This run uses the IHP SG13G2 PDK with a modified .lib file. The gates' delay, capacitance and power values were changed, so the results differ from those of the original IHP SG13G2. The other PDK files (.lef, .gds, wire RC) are unchanged.

<file path="src/rtl/pipe_ctrl.sv">
// rtl/pipe_ctrl.sv - five-stage pipeline hazard controller with stall/flush FSM and event counters
module pipe_ctrl #(
    parameter int MAX_STALL = 4,
    parameter int CNT_W     = 16
) (
    input  logic             clk,
    input  logic             rst,
    input  logic             stall_req,
    input  logic             flush_req,
    input  logic             pc_sel,
    input  logic             imem_ready,
    output logic             pc_en,
    output logic             pc_load,
    output logic             if_de_en,
    output logic             de_exe_en,
    output logic             exe_bubble,
    output logic             v_de,
    output logic             v_exe,
    output logic             v_acc,
    output logic             v_wb,
    output logic             stall_err,
    output logic [CNT_W-1:0] stall_cnt,
    output logic [CNT_W-1:0] flush_cnt,
    output logic [1:0]       state
);

    typedef enum logic [1:0] {
        RUN   = 2'd0,
        STALL = 2'd1,
        FLUSH = 2'd2
    } state_t;

    // Wide enough to hold MAX_STALL+1 so the watchdog threshold is reachable without wrap.
    localparam int CW = $clog2(MAX_STALL + 2);
    localparam logic [CW-1:0] CONSEC_LIM = CW'(MAX_STALL + 1);

    state_t           state_q;
    logic             v_de_q, v_exe_q, v_acc_q, v_wb_q;
    logic             stall_err_q;
    logic [CNT_W-1:0] stall_cnt_q, flush_cnt_q;
    logic [CW-1:0]    consec_q;
    logic             take_flush, take_stall;

    // The cycle spent in FLUSH ignores both redirect requests.
    always_comb begin
        take_flush = rst && flush_req && (state_q != FLUSH);
        take_stall = rst && stall_req && !flush_req && (state_q != FLUSH);
    end

    always_comb begin
        pc_en      = 1'b0;
        pc_load    = 1'b0;
        if_de_en   = 1'b0;
        de_exe_en  = 1'b0;
        exe_bubble = 1'b0;
        if (rst) begin
            if (take_flush) begin
                pc_en     = 1'b1;
                pc_load   = 1'b1;
                if_de_en  = 1'b1;
                de_exe_en = 1'b1;
            end else if (take_stall) begin
                exe_bubble = 1'b1;
            end else begin
                pc_en     = imem_ready;
                pc_load   = imem_ready && pc_sel;
                if_de_en  = 1'b1;
                de_exe_en = 1'b1;
            end
        end
    end

    always_ff @(posedge clk) begin
        if (!rst) begin
            state_q     <= RUN;
            v_de_q      <= 1'b0;
            v_exe_q     <= 1'b0;
            v_acc_q     <= 1'b0;
            v_wb_q      <= 1'b0;
            stall_err_q <= 1'b0;
            stall_cnt_q <= '0;
            flush_cnt_q <= '0;
            consec_q    <= '0;
        end else begin
            v_acc_q <= v_exe_q;
            v_wb_q  <= v_acc_q;
            if (take_flush) begin
                state_q  <= FLUSH;
                v_de_q   <= 1'b0;
                v_exe_q  <= 1'b0;
                consec_q <= '0;
                if (flush_cnt_q != '1) flush_cnt_q <= flush_cnt_q + CNT_W'(1);
            end else if (take_stall) begin
                state_q <= STALL;
                v_exe_q <= 1'b0;
                if (stall_cnt_q != '1) stall_cnt_q <= stall_cnt_q + CNT_W'(1);
                if (consec_q != CONSEC_LIM) consec_q <= consec_q + CW'(1);
                if (consec_q + CW'(1) == CONSEC_LIM) stall_err_q <= 1'b1;
            end else begin
                state_q  <= RUN;
                v_de_q   <= imem_ready;
                v_exe_q  <= v_de_q;
                consec_q <= '0;
            end
        end
    end

    assign v_de      = v_de_q;
    assign v_exe     = v_exe_q;
    assign v_acc     = v_acc_q;
    assign v_wb      = v_wb_q;
    assign stall_err = stall_err_q;
    assign stall_cnt = stall_cnt_q;
    assign flush_cnt = flush_cnt_q;
    assign state     = state_q;

endmodule

</file>
<file path="config.mk">
export PLATFORM = ihp-sg13g2
export DESIGN_NAME = pipe_ctrl
export DESIGN_NICKNAME = d
export VERILOG_FILES = /design/src/rtl/pipe_ctrl.sv
export SDC_FILE = /design/constraint.sdc
export NUM_CORES = 1
export LEC_CHECK = 0
export ABC_AREA = 1
export BUFFER_PORTS_ARGS = -buffer_cell sg13g2_buf_2
export CAP_MARGIN = 5
export CORE_MARGIN = 35
export CORE_UTILIZATION = 45
export DETAILED_ROUTE_END_ITERATION = 10
export HOLD_SLACK_MARGIN = 0.15
export LIB_FILES = /design/modified/sg13g2_stdcell_typ_1p20V_25C.lib
export PLACE_DENSITY = 0.77
export SKIP_LAST_GASP = 1
export SLEW_MARGIN = 15
export SYNTH_ARGS = -nofsm -noshare
export SYNTH_HDL_FRONTEND = slang
export SYNTH_SLANG_ARGS = --single-unit
</file>
<file path="constraint.sdc">
create_clock -name clk -period 1.3 [get_ports clk]
set_input_delay 0.13 -clock clk [delete_from_list [all_inputs] [get_ports clk]]
set_output_delay 0.13 -clock clk [all_outputs]
set_load 0.01 [all_outputs]
</file>
<file path="ihp-sg13g2_excerpts/config.mk">
# Some lines of ihp-sg13g2/config.mk
# A value set with ?= is a default, which the design's own settings replace.
export DONT_USE_CELLS += \
sg13g2_lgcp_1 \
sg13g2_sighold \
sg13g2_slgcp_1 \
sg13g2_dfrbp_2
export MIN_ROUTING_LAYER    ?= Metal2
export MAX_ROUTING_LAYER    ?= Metal5
</file>
<file path="ihp-sg13g2_excerpts/tech.lef">
# Some lines of ihp-sg13g2/lef/sg13g2_tech.lef
LAYER Metal2
  TYPE ROUTING ;
  DIRECTION VERTICAL ;
  PITCH 0.48 ;
  WIDTH 0.20 ;
END Metal2
LAYER Metal3
  TYPE ROUTING ;
  DIRECTION HORIZONTAL ;
  PITCH 0.42 ;
  WIDTH 0.20 ;
END Metal3
LAYER Metal4
  TYPE ROUTING ;
  DIRECTION VERTICAL ;
  PITCH 0.48 ;
  WIDTH 0.20 ;
END Metal4
LAYER Metal5
  TYPE ROUTING ;
  DIRECTION HORIZONTAL ;
  PITCH 0.42 ;
  WIDTH 0.20 ;
END Metal5
# Some lines of ihp-sg13g2/lef/sg13g2_stdcell.lef
SITE CoreSite
  CLASS CORE ;
  SIZE 0.48 BY 3.78 ;
END CoreSite
</file>
<file path="ihp-sg13g2_excerpts/setRC.tcl">
# Some lines of ihp-sg13g2/setRC.tcl
# kohm/um and pF/um, for estimates until the routed wires are extracted.
set_layer_rc -layer Metal2 -resistance 2.53519E-03 -capacitance 1.69121E-04
set_layer_rc -layer Metal3 -resistance 1.54329E-03 -capacitance 1.82832E-04
set_layer_rc -layer Metal4 -resistance 6.31424E-04 -capacitance 1.66454E-04
set_layer_rc -layer Metal5 -resistance 6.84051E-04 -capacitance 8.57431E-05
set_wire_rc -signal -resistance 2.07259E-03 -capacitance 1.73072E-04
set_wire_rc -clock -resistance 2.48603E-03 -capacitance 1.44812E-04
</file>
<file path="ihp-sg13g2_excerpts/modified/cells.lib">
/* modified .lib (not the original values) */
/* An excerpt, not the whole library; the values are the modified ones that the flow read. It holds,
   for a selection of cell families, the type with the most instances after synthesis (run 1). Some
   cells of the worst setup path after synthesis (run 1) are included. Delay tables are given for
   some arcs of that path, cut to the rows and columns near its slews and loads. The other tables
   are samples, cut to their first index points. Other cells, attributes and tables are omitted. */
/* /design/modified/sg13g2_stdcell_typ_1p20V_25C.lib (modified) */
library (sg13g2_stdcell_typ_1p20V_25C) {
  delay_model : table_lookup;
  capacitive_load_unit (1,pf);
  leakage_power_unit : "1pW";
  time_unit : "1ns";
  voltage_unit : "1V";
  input_threshold_pct_fall : 50;
  input_threshold_pct_rise : 50;
  nom_voltage : 1.2;
  output_threshold_pct_fall : 50;
  output_threshold_pct_rise : 50;
  slew_lower_threshold_pct_fall : 20;
  slew_lower_threshold_pct_rise : 20;
  slew_upper_threshold_pct_fall : 80;
  slew_upper_threshold_pct_rise : 80;
  power_lut_template (POWER_7x7ds1) {
    variable_1 : input_transition_time;
    variable_2 : total_output_net_capacitance;
  }
  lu_table_template (TIMING_DELAY_7x7ds1) {
    variable_1 : input_net_transition;
    variable_2 : total_output_net_capacitance;
  }
  power_lut_template (passive_POWER_7x1ds1) {
    variable_1 : input_transition_time;
  }
  cell (sg13g2_a21oi_1) {
    area : 9.072;
    cell_leakage_power : 105.319;
    pin (Y) {
      direction : "output";
      function : "!((A1*A2)+B1)";
      max_capacitance : 0.3;
      timing () {
        related_pin : "A1";
        timing_sense : negative_unate;
        timing_type : combinational;
        cell_rise (TIMING_DELAY_7x7ds1) {
          index_1 ("0.0186, 0.0966, 0.174");
          index_2 ("0.001, 0.0234");
          values ( \
            "0.032368, 0.123305", \
            "0.050127, 0.145702", \
            "0.0598483, 0.164532" \
          );
        }
      }
      internal_power () {
        related_pin : "B1";
        rise_power (POWER_7x7ds1) {
          index_1 ("0.0186, 0.0966");
          index_2 ("0.001, 0.0234, 0.039");
          values ( \
            "0.00224888, 0.00269757, 0.00265618", \
            "0.00218927, 0.00244801, 0.00249617" \
          );
        }
      }
    }
    pin (A1) {
      direction : "input";
      capacitance : 0.00268239;
    }
    pin (A2) {
      direction : "input";
      capacitance : 0.00271405;
    }
    pin (B1) {
      direction : "input";
      capacitance : 0.00256168;
    }
  }
  cell (sg13g2_and3_1) {
    area : 12.7008;
    cell_leakage_power : 186.261;
    pin (X) {
      direction : "output";
      function : "(A*B*C)";
      max_capacitance : 0.3;
      timing () {
        related_pin : "A";
        timing_sense : positive_unate;
        timing_type : combinational;
        cell_rise (TIMING_DELAY_7x7ds1) {
          index_1 ("0.0186, 0.0966, 0.174");
          index_2 ("0.001, 0.0234, 0.039");
          values ( \
            "0.0692233, 0.127441, 0.161293", \
            "0.093709, 0.15232, 0.186393", \
            "0.111534, 0.171327, 0.205417" \
          );
        }
      }
    }
    pin (A) {
      direction : "input";
      capacitance : 0.00251036;
    }
    pin (B) {
      direction : "input";
      capacitance : 0.00248927;
    }
    pin (C) {
      direction : "input";
      capacitance : 0.00249726;
    }
  }
  cell (sg13g2_buf_1) {
    area : 7.2576;
    cell_leakage_power : 120.246;
    pin (X) {
      direction : "output";
      function : "A";
      max_capacitance : 0.3;
    }
    pin (A) {
      direction : "input";
      capacitance : 0.00176544;
    }
  }
  cell (sg13g2_buf_2) {
    area : 9.072;
    pin (X) {
      direction : "output";
      function : "A";
      max_capacitance : 0.6;
      timing () {
        related_pin : "A";
        timing_sense : positive_unate;
        timing_type : combinational;
        cell_rise (TIMING_DELAY_7x7ds1) {
          index_1 ("0.0186, 0.0966");
          index_2 ("0.001, 0.0468");
          values ( \
            "0.0308376, 0.0694111", \
            "0.0514296, 0.0905977" \
          );
        }
      }
    }
    pin (A) {
      direction : "input";
      capacitance : 0.00204302;
    }
  }
  cell (sg13g2_dfrbpq_1) {
    area : 48.9888;
    cell_leakage_power : 536.042;
    pin (Q) {
      direction : "output";
      function : "IQ";
      max_capacitance : 0.3;
      timing () {
        related_pin : "CLK";
        timing_sense : non_unate;
        timing_type : rising_edge;
        cell_rise (TIMING_DELAY_7x7ds1) {
          index_1 ("0.0186, 0.0966, 0.174");
          index_2 ("0.0234, 0.039");
          values ( \
            "0.168383, 0.201303", \
            "0.197374, 0.230382", \
            "0.21679, 0.24979" \
          );
        }
      }
    }
    pin (CLK) {
      direction : "input";
      capacitance : 0.00207726;
      internal_power () {
        rise_power (passive_POWER_7x1ds1) {
          index_1 ("0.0186, 0.0966, 0.174");
          values ( \
            "0.00961072, 0.00927463, 0.0092976" \
          );
        }
      }
    }
    pin (D) {
      direction : "input";
      capacitance : 0.00106471;
    }
    pin (RESET_B) {
      direction : "input";
      capacitance : 0.00381499;
    }
    ff (IQ,IQN) {
      clear : "RESET_B'";
      clocked_on : "CLK";
      next_state : "D";
    }
  }
  cell (sg13g2_inv_1) {
    area : 5.4432;
    cell_leakage_power : 72.4537;
    pin (Y) {
      direction : "output";
      function : "!(A)";
      max_capacitance : 0.3;
      timing () {
        related_pin : "A";
        timing_sense : negative_unate;
        timing_type : combinational;
        cell_rise (TIMING_DELAY_7x7ds1) {
          index_1 ("0.0186, 0.0966");
          index_2 ("0.001, 0.0234");
          values ( \
            "0.0168631, 0.0696155", \
            "0.0326634, 0.104451" \
          );
        }
      }
    }
    pin (A) {
      direction : "input";
      capacitance : 0.00215059;
    }
  }
  cell (sg13g2_nand2_1) {
    area : 7.2576;
    cell_leakage_power : 60.1217;
    pin (Y) {
      direction : "output";
      function : "!(A*B)";
      max_capacitance : 0.3;
    }
    pin (A) {
      direction : "input";
      capacitance : 0.00245304;
    }
    pin (B) {
      direction : "input";
      capacitance : 0.0025314;
    }
  }
  cell (sg13g2_nand4_1) {
    area : 10.8864;
    pin (Y) {
      direction : "output";
      function : "!(A*B*C*D)";
      max_capacitance : 0.3;
      timing () {
        related_pin : "A";
        timing_sense : negative_unate;
        timing_type : combinational;
        cell_fall (TIMING_DELAY_7x7ds1) {
          index_1 ("0.0186, 0.0966");
          index_2 ("0.001, 0.0234, 0.039");
          values ( \
            "0.0371424, 0.153537, 0.233165", \
            "0.0541345, 0.175176, 0.255102" \
          );
        }
      }
    }
    pin (A) {
      direction : "input";
      capacitance : 0.00244038;
    }
    pin (B) {
      direction : "input";
      capacitance : 0.00255879;
    }
    pin (C) {
      direction : "input";
      capacitance : 0.00257471;
    }
    pin (D) {
      direction : "input";
      capacitance : 0.00254944;
    }
  }
  cell (sg13g2_nor2_1) {
    area : 7.2576;
    cell_leakage_power : 85.4112;
    pin (Y) {
      direction : "output";
      function : "!(A+B)";
      max_capacitance : 0.3;
      timing () {
        related_pin : "B";
        timing_sense : negative_unate;
        timing_type : combinational;
        cell_fall (TIMING_DELAY_7x7ds1) {
          index_1 ("0.0186, 0.0966");
          index_2 ("0.001, 0.0234");
          values ( \
            "0.016454, 0.0553055", \
            "0.0323974, 0.0898357" \
          );
        }
      }
    }
    pin (A) {
      direction : "input";
      capacitance : 0.00291905;
    }
    pin (B) {
      direction : "input";
      capacitance : 0.0028023;
    }
  }
  cell (sg13g2_o21ai_1) {
    area : 9.072;
    cell_leakage_power : 119.042;
    pin (Y) {
      direction : "output";
      function : "!((A1+A2)*B1)";
      max_capacitance : 0.3;
      timing () {
        related_pin : "A2";
        timing_sense : negative_unate;
        timing_type : combinational;
        cell_rise (TIMING_DELAY_7x7ds1) {
          index_1 ("0.0186, 0.0966");
          index_2 ("0.001, 0.0234");
          values ( \
            "0.0309964, 0.114673", \
            "0.0465856, 0.133556" \
          );
        }
      }
    }
    pin (A1) {
      direction : "input";
      capacitance : 0.00246123;
    }
    pin (A2) {
      direction : "input";
      capacitance : 0.00243864;
    }
    pin (B1) {
      direction : "input";
      capacitance : 0.00234303;
    }
  }
  cell (sg13g2_tiehi) {
    area : 7.2576;
    cell_leakage_power : 80.7119;
    pin (L_HI) {
      direction : "output";
      function : "1";
    }
  }
  cell (sg13g2_xnor2_1) {
    area : 14.5152;
    cell_leakage_power : 231.773;
    pin (Y) {
      direction : "output";
      function : "!(A^B)";
      max_capacitance : 0.3;
      timing () {
        related_pin : "A";
        timing_sense : non_unate;
        timing_type : combinational;
        cell_rise (TIMING_DELAY_7x7ds1) {
          index_1 ("0.0186, 0.0966, 0.174");
          index_2 ("0.001, 0.0234, 0.039");
          values ( \
            "0.0364454, 0.124898, 0.185152", \
            "0.0548983, 0.146451, 0.206949", \
            "0.0663616, 0.165066, 0.226087" \
          );
        }
      }
      internal_power () {
        related_pin : "B";
        rise_power (POWER_7x7ds1) {
          index_1 ("0.0186, 0.0966, 0.174");
          index_2 ("0.001, 0.0234, 0.039");
          values ( \
            "0.011932, 0.0118824, 0.0116117", \
            "0.0114262, 0.0116627, 0.0116052", \
            "0.0114346, 0.0116836, 0.0116011" \
          );
        }
      }
    }
    pin (A) {
      direction : "input";
      capacitance : 0.00489096;
    }
    pin (B) {
      direction : "input";
      capacitance : 0.00442683;
    }
  }
}
</file>
# results with the modified .lib
# The excerpt's cells in the synthesized netlist (run 1)
# synth_cell_usage
cell_type,count,total_area_um2
dfrbpq_1,42,2057.5
a21oi_1,31,281.2
nand2_1,29,210.5
nor2_1,27,196.0
inv_1,26,141.5
o21ai_1,23,208.7
xnor2_1,15,217.7
buf_1,10,72.6
nand4_1,9,98.0
and3_1,3,38.1
buf_2,2,18.1
tiehi,1,7.3
types not in the excerpt (10),41,433.6
total,259,3980.8

# Worst setup path after synthesis (run 1), arc by arc
# OpenSTA, ideal clock, no wires.
# synth_launch
kind,reg2reg
launch_clock_arrival_ns,0.0000
# synth_path_arcs
cell_type,pins,edges,in_slew_ns,output_load_pF,arc_delay_ns
dfrbpq_1,CLK to Q,rise to rise,0.0000,0.0254,0.1656
nand3_1,A to Y,rise to fall,0.0843,0.0118,0.0884
nor2b_2,A to Y,fall to rise,0.0826,0.0095,0.0564
nand3_1,A to Y,rise to fall,0.0508,0.0124,0.0818
nor2_2,B to Y,fall to rise,0.0830,0.0069,0.0517
nand4_1,A to Y,rise to fall,0.0432,0.0097,0.0883
nor2b_2,A to Y,fall to rise,0.0945,0.0120,0.0651
nand4_1,A to Y,rise to fall,0.0592,0.0044,0.0641
o21ai_1,A2 to Y,fall to rise,0.0601,0.0021,0.0434
buf_2,A to X,rise to rise,0.0338,0.0175,0.0488
nand2_2,A to Y,rise to fall,0.0262,0.0148,0.0396
buf_4,A to X,fall to fall,0.0379,0.0230,0.0479
o21ai_1,A2 to Y,fall to rise,0.0181,0.0029,0.0379
nor2_1,B to Y,rise to fall,0.0362,0.0011,0.0202
# synth_path_end
arrival_ns,0.8992
required_ns,1.2122
path_slack_ns,0.3131

# results with the modified .lib
==> results of run 1 <==
[power by group through the flow]
stage / registers, mW / clock network, mW / logic (mW)
6_report: 1.60 / 0.495 / 0.197
5_1_grt: 1.61 / 0.566 / 0.223
4_1_cts: 1.60 / 0.520 / 0.199
3_5_place_dp: 1.61 / 0 / 0.194
3_3_place_gp: 1.61 / 0 / 0.189
2_1_floorplan: 1.61 / 0 / 0.112
[cell families (layout without fill, tap and decap cells)]
| kind of cell | Yosys count | after routing | share of synthesized area, % |
|---|---|---|---|
| other | 1 | 42 | 0.182 |
| xor gates and xnor gates | 21 | 21 | 7.66 |
| DFF | 42 | 42 | 51.7 |
| buffers and inverters | 39 | 111 | 6.20 |
| and+or+nand+nor | 101 | 101 | 21.6 |
| AOI/OAI and AO/OA | 55 | 55 | 12.7 |
[metal layers]
metal / wire length, µm / share of wire (%) / vias up
Metal1: - / - / 1061
Metal2: 4710 / 57 / 840
Metal3: 3450 / 42 / 23
Metal4: 111 / 1.3 / 0
Metal5: 0 / 0 / -
[layout make-up]
| class | count | area (µm²) |
|---|---|---|
| inverters | 26 | 142 |
| clock buffers | 9 | 131 |
| clock inverters | 6 | 32.7 |
| repair buffers | 70 | 617 |
| flip-flops and latches | 42 | 2060 |
| multi-input cells | 177 | 1670 |
| fillers | 483 | 3540 |
| tie cells | 42 | 305 |
[sequential cells by signal, indices dropped and copies added (netlist names)]
signal     flops
v_de           1
stall_err      1
v_wb           1
stall_cnt     16
consec_q       3
state          2
v_exe          1
v_acc          1
flush_cnt     16
[layout by cell type (no fill, tap or decap), types with 3 or more instances in the layout]
cell and count:
a21oi_1 31, and3_1 3, buf_1 18, buf_2 50
buf_4 9, dfrbpq_1 42, inv_1 32, nand2_1 29
nand3_1 18, nand4_1 9, nor2_1 27, nor2b_1 9
o21ai_1 23, tiehi 42, xnor2_1 15, xor2_1 6
[path summary, 6_finish.rpt]
| check | endpoint | depth (start not counted) |
|---|---|---|
| worst min-delay path | v_acc | 2 |
| worst min register to register | v_acc | 2 |
| worst max-delay path | flush_cnt[0] | 14 |
| worst max register to register | flush_cnt[0] | 14 |
[worst max-delay path: stages (launching register included)]
cell	delay, ps
dfrbpq_1	170
nand3_1	100
nor2b_2	60
nand3_1	100
nor2_2	60
nand4_1	60
buf_1	50
nor2b_2	60
nand4_1	70
o21ai_1	80
buf_2	60
nand2_2	50
buf_1	80
nand2_1	30
nor2b_1	60
[what timing repair did]
| item | 4_1_cts | 5_1_grt |
|---|---|---|
| endpoints found under the hold margin | 1 | 0 |
| setup endpoints to repair | 0 | 6 |
| setup buffers | 0 | 3 |
| hold buffers | 2 | 0 |
[metrics by stage]
stage / worst slack [ps] / cells / utilization, % / cell area (µm²)
global route: -3.99 / 372 / 58.3 / 4950
finish: 111 / 372 / 58.3 / 4950
global placement: 160 / 352 / 55.7 / 4730
floorplan: 313 / 300 / - / 4280
detailed placement: 104 / 352 / 55.7 / 4730
CTS: 91.3 / 369 / 58.1 / 4930
==> impl_metrics.csv, run 1 <==
group,metric,value,unit
run_status,status,"finished clean",
drt,wirelength,8.27,mm
drt,firstDrtPassIters,4,
die,io_pins,50,
timing,tns,0,ps
timing,timing.final.crit_share,91.4,%
drt,wl_per_cell,22.2,µm
yosys,synth_ff_type,"dfrbpq_1",
timing,setup_violations,0,
global_routing,grt_pass1_wl,12.8,mm
yosys,yosysWarnings,1,
final_layout,final_nets,374,
yosys,synth.cell_area,3980,µm²
clocking,clock_latency,110,ps
timing,tightest_slew,165,ps
worst_setup_path,reg2reg_slack,110,ps
timing,relSlewSlack,93.4,%
pwr,p_sw,0.385,mW
timing,fin_crit,1190,ps
timing,hold_violations,0,
placed_design,hpwl,6.67,mm
pwr,switching_share,16.8,%
final_layout,area_growth,24.4,%
yosys,ys_top_cells_by_area,"dfrbpq_1 (52%), a21oi_1 (7.1%), xnor2_1 (5.5%)",
timing,hold_slack,190,ps
pwr,ir_drop,4.67,mV
drt,via_per_inst,5.17,
pwr,clkPwrFrac,21.6,%
yosys,avgSynthCellArea,15.4,µm²
global_routing,metal3_usage,6.59,%
clocking,cts_root_buffer,"buf_4",
yosys,yosysSeqAreaShare,51.7,%
yosys,ys_ff_latch,42,
yosys,yosysMostFrequentCell,"dfrbpq_1",
die,die_area,26900,µm²
yosys,syn_inst,259,
placed_design,place_congestion,0.516,
clocking,htreeDepth,3,
die,die_h,164,µm
worst_setup_path,crit_path_start,"flush_cnt[1]",
worst_setup_path,crit_path_max_fanout,7,
pwr,internal-power,1.91,mW
yosys,synth_top_area_share,51.7,%
pwr,power,2.29,mW
yosys,ys_types,22,
job,max-cap-violations,0,
final_layout,drive_gt1_share,17.2,%
worst_setup_path,reg2reg_from,"flush_cnt[1]",
global_routing,grt.metal4_usage,0,%
worst_setup_path,end_kind,"register",
yosys,synth_commonest_cells,"dfrbpq_1 (42), a21oi_1 (31), nand2_1 (29)",
die,fp.coreArea,8490,µm²
clocking,clock_sinks,42,
final_layout,diodes,0,
global_routing,grtUsageTotal,4.26,%
clocking,cts_resized,0,
die,taps,0,
timing,fin_skew,1.58,ps
global_routing,grt_max_degree,9,
worst_setup_path,critPathKind,"reg -> reg",
die,die_w,164,µm
global_routing,grt_pass1_vias,1958,
die,std_cell_rows,24,
worst_setup_path,start_kind,"register",
pwr,comb_power_share,8.6,%
hold_path,hp-start,"v_exe",
worst_setup_path,cp_data_arrival_time,1210,ps
clocking,clk_pin_slew,20,ps
hold_path,hold_path_class,"reg -> reg",
yosys,synth_top_area_cell,"dfrbpq_1",
clocking,cts_tree,"built",
die,start_util,46.9,%
worst_setup_path,required,1320,ps
global_routing,antenna_found_initial,0,
pwr,leakage,312,nW
placed_design,io_buffers,49,
clocking,numCtsBuffers,9,
pwr,power.density,463,nW/µm²
clocking,clk_path_buf_depth,2,
global_routing,busiest_layer,"Metal2",
global_routing,gr-usage-metal2,10.9,%
drt,dr.first_iter.drc_count,153,
drt,num_vias,1924,
drt,drc,0,
timing,drv_slew,0,
pwr,power_frac_seq,69.8,%
timing,max_freq,0.841,GHz
timing,drv_fanout,0,
global_routing,grt-ovfl-total,0,
drt,final_antenna_net_count,0,
Power figures use the tool's default switching activity.
==> run 2, diff against run 1 <==
RECOVER_POWER = 50   (was unset)
clock period = 1.1 ns   (was 1.3 ns; I/O delays follow)
# results with the modified .lib
==> run 2 against run 1 <==
Effect of this change: fmax rose by 14%; final area rose by 3.6%; core utilization rose by 2.1 points; register-to-register slack got worse by 50 ps; worst setup slack got worse by 53 ps; clock power rose by 17%; wire length fell by 0.24%; die area did not move; hold slack got worse by 5.5 ps; first-iteration DRC count rose by 2.6%; cell count rose by 6.5%; largest cell class unchanged; largest power group unchanged.
==> impl_metrics.csv, run 2 (synthesis gave the netlist of run 1 again) <==
group,metric,value,unit
die,die_area,26900,µm²
timing,rsz0062_at_grt,"yes",
clocking,clk_path_buf_depth,2,
timing,relSlewSlack,95.0,%
drt,wl_metal3,3.56,mm
timing,tns,0,ps
global_routing,grt_pass1_wl,12.3,mm
drt,via_per_inst,5.03,
final_layout,layout_commonest_cell,"buf_1",
final_layout,multi_input_area,1710,µm²
final_layout,drive_gt1_share,12.1,%
timing,fin_skew,2.40,ps
worst_setup_path,start_kind,"register",
drt,drt-metal2-wl,4.52,mm
timing,tightest_slew,126,ps
worst_setup_path,cp_data_arrival_time,1070,ps
drt,drc,0,
global_routing,grtUsageTotal,4.16,%
global_routing,antenna_found_initial,0,
die,die_w,164,µm
die,die_h,164,µm
drt,num_vias,1990,
run_status,status,"finished clean",
pwr,power,2.72,mW
timing,max_freq,0.960,GHz
worst_setup_path,end_kind,"register",
drt,final_antenna_net_count,0,
clocking,cts_root_buffer,"buf_4",
timing,timing.final.crit_share,94.7,%
global_routing,grt_pass1_vias,1903,
clocking,clk_pin_slew,20,ps
clocking,clock_sinks,42,
timing,setup_violations,0,
worst_setup_path,reg2reg_from,"flush_cnt[0]",
drt,wl_metal4,169,µm
die,start_util,46.9,%
drt,firstDrtPassIters,4,
timing,drv_fanout,0,
job,max-cap-violations,0,
placed_design,hpwl,6.64,mm
hold_path,hold_path_class,"in -> reg",
timing,hold_violations,0,
pwr,ir_drop,9.48,mV
placed_design,io_buffers,49,
clocking,numCtsBuffers,9,
die,std_cell_rows,24,
final_layout,mostFrequentLayoutCells,"buf_1 (68), tiehi (42), dfrbpq_1 (41)",
worst_setup_path,crit_path_start,"flush_cnt[0]",
timing,drv_slew,0,
drt,wirelength,8.25,mm
worst_setup_path,required,1120,ps
final_layout,fillers,482,
pwr,leakage,298,nW
die,fp.coreArea,8490,µm²
clocking,clock_latency,110,ps
timing,hold_slack,184,ps
clocking,cts_tree,"built",
final_layout,utilization,60.4,%
global_routing,grt-ovfl-total,0,
final_layout,final_cells,396,
clocking,htreeDepth,3,
final_layout,final_nets,398,
hold_path,hp-start,"stall_req",
worst_setup_path,critPathKind,"reg -> reg",
pwr,power.density,531,nW/µm²
die,io_pins,50,
timing,fin_crit,1040,ps
worst_setup_path,crit_path_max_fanout,5,
die,taps,0,
drt,dr.first_iter.drc_count,157,
placed_design,dp_cells,362,
drt,wl_per_cell,20.8,µm
final_layout,seq_area,2060,µm²
final_layout,area_growth,28.9,%
placed_design,place_congestion,0.518,
global_routing,grt_max_degree,9,
final_layout,diodes,0,
run 2: cell types whose count changed in the layout (fill, tap and decap cells not counted), sizes merged:
cell,previous run,this run
buf,77,100
dlygate4sd3,2,3
run 2: worst paths after layout:
kind	to	slack, ps	cells after the start
worst max-delay path	flush_cnt[0]	60	12
worst min-delay path	state[0]	180	4
worst max register to register	flush_cnt[0]	60	12
worst min register to register	v_wb	190	2
run 2: critical path, stage by stage, from the launching register on:
cell and delay (ps):
dfrbpq_1 130, nand3_1 90, nor2b_2 70, nand3_1 70, nor2_2 60, nand4_1 90, nor2b_2 70, nand4_1 90
o21ai_1 100, nand2_2 50, buf_2 50, nand2_1 20, nor2b_2 70
run 2: repair_timing:
action / 4_1_cts / 5_1_grt
hold buffers: 3 / 0
setup endpoints to repair: 0 / 27
setup buffers: 0 / 16
resized for setup: 0 / 16
endpoints found under the hold margin: 4 / 0
run 2: through the flow:
step                      instance area, µm²  setup WS (ps)
after global routing                    5130          -53.3
after CTS                               5020           16.0
after global placement                  4810           70.8
final                                   5130           58.3
after floorplan                         4280            113
after detailed placement                4810           23.8
run 2: final cells by class:
cell class,instances,share of cell area [%]
clock buffers,9,2.55
tie cells,42,5.94
clock inverters,6,0.636
repair buffers,94,14.6
multi-input cells,177,33.4
inverters,26,2.76
flip-flops and latches,42,40.1
run 2: per-layer routing:
| layer | global-route usage (%) | part of all wire (%) | up-vias |
|---|---|---|---|
| Metal1 | - | - | 1110 |
| Metal2 | 10.6 | 55 | 837 |
| Metal3 | 6.50 | 43 | 43 |
| Metal4 | 0 | 2.0 | 0 |
| Metal5 | 0 | 0 | - |
run 2: power by group:
| group | switching (mW) | internal, mW |
|---|---|---|
| Sequential | 0.0252 | 1.86 |
| Clock | 0.289 | 0.291 |
| Combinational | 0.140 | 0.116 |
==> run 3, diff against run 2 <==
PLACE_DENSITY = 0.79   (was 0.77)
clock period = 0.9 ns   (was 1.1 ns; I/O delays follow)
# results with the modified .lib
==> run 3 against run 2 <==
Effect of this change: highest routed layer unchanged; via count up 8.9%; cell count up 7.6%; critical path type unchanged; register-to-register slack worse by 120 ps; the run now ends with negative setup slack unresolved; hold slack worse by 20 ps.
==> impl_metrics.csv, run 3 (synthesis gave the netlist of run 1 again) <==
group,metric,value,unit
placed_design,io_buffers,49,
final_layout,final_nets,428,
clocking,htreeDepth,3,
pwr,ir_drop,9.02,mV
placed_design,hpwl,7.07,mm
timing,relSlewSlack,94.9,%
global_routing,grt_max_degree,9,
die,die_h,164,µm
timing,timing.final.crit_share,107,%
drt,firstDrtPassIters,4,
drt,via_per_inst,5.09,
global_routing,antenna_found_initial,0,
worst_setup_path,reg2reg_slack,-60,ps
final_layout,drive_gt1_share,20.0,%
job,max-cap-violations,0,
hold_path,whs_path_depth,4,
global_routing,grtUsageTotal,4.61,%
clocking,clk_path_buf_depth,2,
drt,num_vias,2167,
timing,tightest_slew,129,ps
worst_setup_path,cp_data_arrival_time,980,ps
die,die_w,164,µm
worst_setup_path,reg2reg_from,"stall_cnt[1]",
placed_design,place_congestion,0.527,
pwr,power.density,609,nW/µm²
worst_setup_path,crit_path_max_fanout,7,
timing,tns,-522,ps
final_layout,layout_commonest_cell,"buf_1",
drt,wl_per_cell,21.9,µm
worst_setup_path,required,920,ps
final_layout,diodes,0,
final_layout,utilization,65.1,%
global_routing,grt_pass1_vias,2074,
run_status,violations,"negative setup slack",
worst_setup_path,r2r_end,"stall_cnt[9]",
die,die_area,26900,µm²
clocking,clock_sinks,42,
drt,wirelength,9.35,mm
timing,hold_violations,0,
final_layout,final_cells,426,
worst_setup_path,crit_family,"simple AND/OR/NAND/NOR gates",
global_routing,grt-ovfl-total,0,
clocking,cts_tree,"built",
timing,max_freq,1.04,GHz
clocking,clock_latency,110,ps
timing,fin_crit,964,ps
clocking,cts_root_buffer,"buf_4",
final_layout,mostFrequentLayoutCells,"buf_1 (78), tiehi (42), dfrbpq_1 (37), buf_2 (37), inv_1 (30)",
pwr,power,3.37,mW
worst_setup_path,slowest_stage,"dfrbpq_2",
worst_setup_path,cpPeakStageDelay,130,ps
worst_setup_path,end_kind,"register",
run_status,status,"complete, but fails checks",
final_layout,final_area,5530,µm²
timing,hold_slack,164,ps
worst_setup_path,critPathKind,"reg -> reg",
timing,setup_violations,23,
final_layout,fillers,449,
placed_design,placed_area,4980,µm²
timing,final.setup.worst_slack,-63.7,ps
placed_design,pre_cts_slack,-30.7,ps
timing,rsz0062_at_grt,"yes",
die,start_util,46.9,%
die,io_pins,50,
hold_path,min_to,"flush_cnt[5]",
clocking,numCtsBuffers,9,
pwr,leakage,272,nW
clocking,clk_pin_slew,20,ps
timing,fin_skew,3.50,ps
worst_setup_path,reg2reg_depth,13,
worst_setup_path,start_kind,"register",
die,taps,0,
global_routing,grt_pass1_wl,13.8,mm
worst_setup_path,critPathBufInv,3,
hold_path,hp-start,"rst",
drt,final_antenna_net_count,0,
drt,dr.first_iter.drc_count,114,
placed_design,dp_cells,383,
drt,drc,0,
hold_path,hold_path_class,"in -> reg",
timing,drv_slew,0,
timing,drv_fanout,0,
final_layout,area_growth,39.0,%
worst_setup_path,crit_chain,"nand3_1, buf_1, nor2b_1, nand4_1, nor2b_1, nand4_1, nor2b_1, nand4_1, o21ai_1, buf_2, buf_8, o21ai_1, nor2_1",
die,std_cell_rows,24,
die,fp.coreArea,8490,µm²
run 3: tightest hold or removal path, delay by kind of cell:
family / cells / cell delay (ps)
AO/OA/AOI/OAI: 1 / 20
buffers and inverters: 2 / 120
AND/OR/NAND/NOR: 1 / 20
run 3: routing by layer:
layer | share of wire (%) | vias up | track usage (%) | wire length, µm
Metal4 | 2.4 | 0 | 0 | 223
Metal3 | 40 | 49 | 6.76 | 3770
Metal1 | - | 1172 | - | -
Metal5 | 0 | - | 0 | 0
Metal2 | 57 | 946 | 12.3 | 5360
run 3: what timing repair did:
| action | 4_1_cts | 5_1_grt |
|---|---|---|
| hold endpoints to repair | 5 | 0 |
| resized for setup | 5 | 36 |
| pin swaps | 8 | 15 |
| hold buffers | 4 | 0 |
| setup buffers | 12 | 16 |
| setup endpoints to repair | 19 | 32 |
run 3: area by class of cell:
cell class | instances | area, µm² | share of cell area, %
Multi-Input combinational cell | 177 | 1770 | 31.9
Timing Repair Buffer | 124 | 1080 | 19.4
Sequential cell | 42 | 2070 | 37.4
Clock buffer | 9 | 131 | 2.36
Tie cell | 42 | 305 | 5.51
Clock inverter | 6 | 32.7 | 0.590
Inverter | 26 | 156 | 2.82
run 3: how the worst max path moves through the flow:
| stage | start | to | cells after the start |
|---|---|---|---|
| after detailed placement | flush_cnt[2] | flush_cnt[7] | 11 |
| after global placement | stall_cnt[2] | stall_cnt[9] | 11 |
| after global routing | stall_cnt[1] | stall_cnt[7] | 13 |
| after floorplan | flush_cnt[0] | flush_cnt[8] | 13 |
| final | stall_cnt[1] | stall_cnt[9] | 13 |
| after CTS | flush_cnt[1] | flush_cnt[7] | 13 |
run 3: report_power, final:
part	switching (mW)	internal (mW)
logic	0.185	0.154
clock network	0.368	0.356
registers	0.0285	2.28
total	0.582	2.79
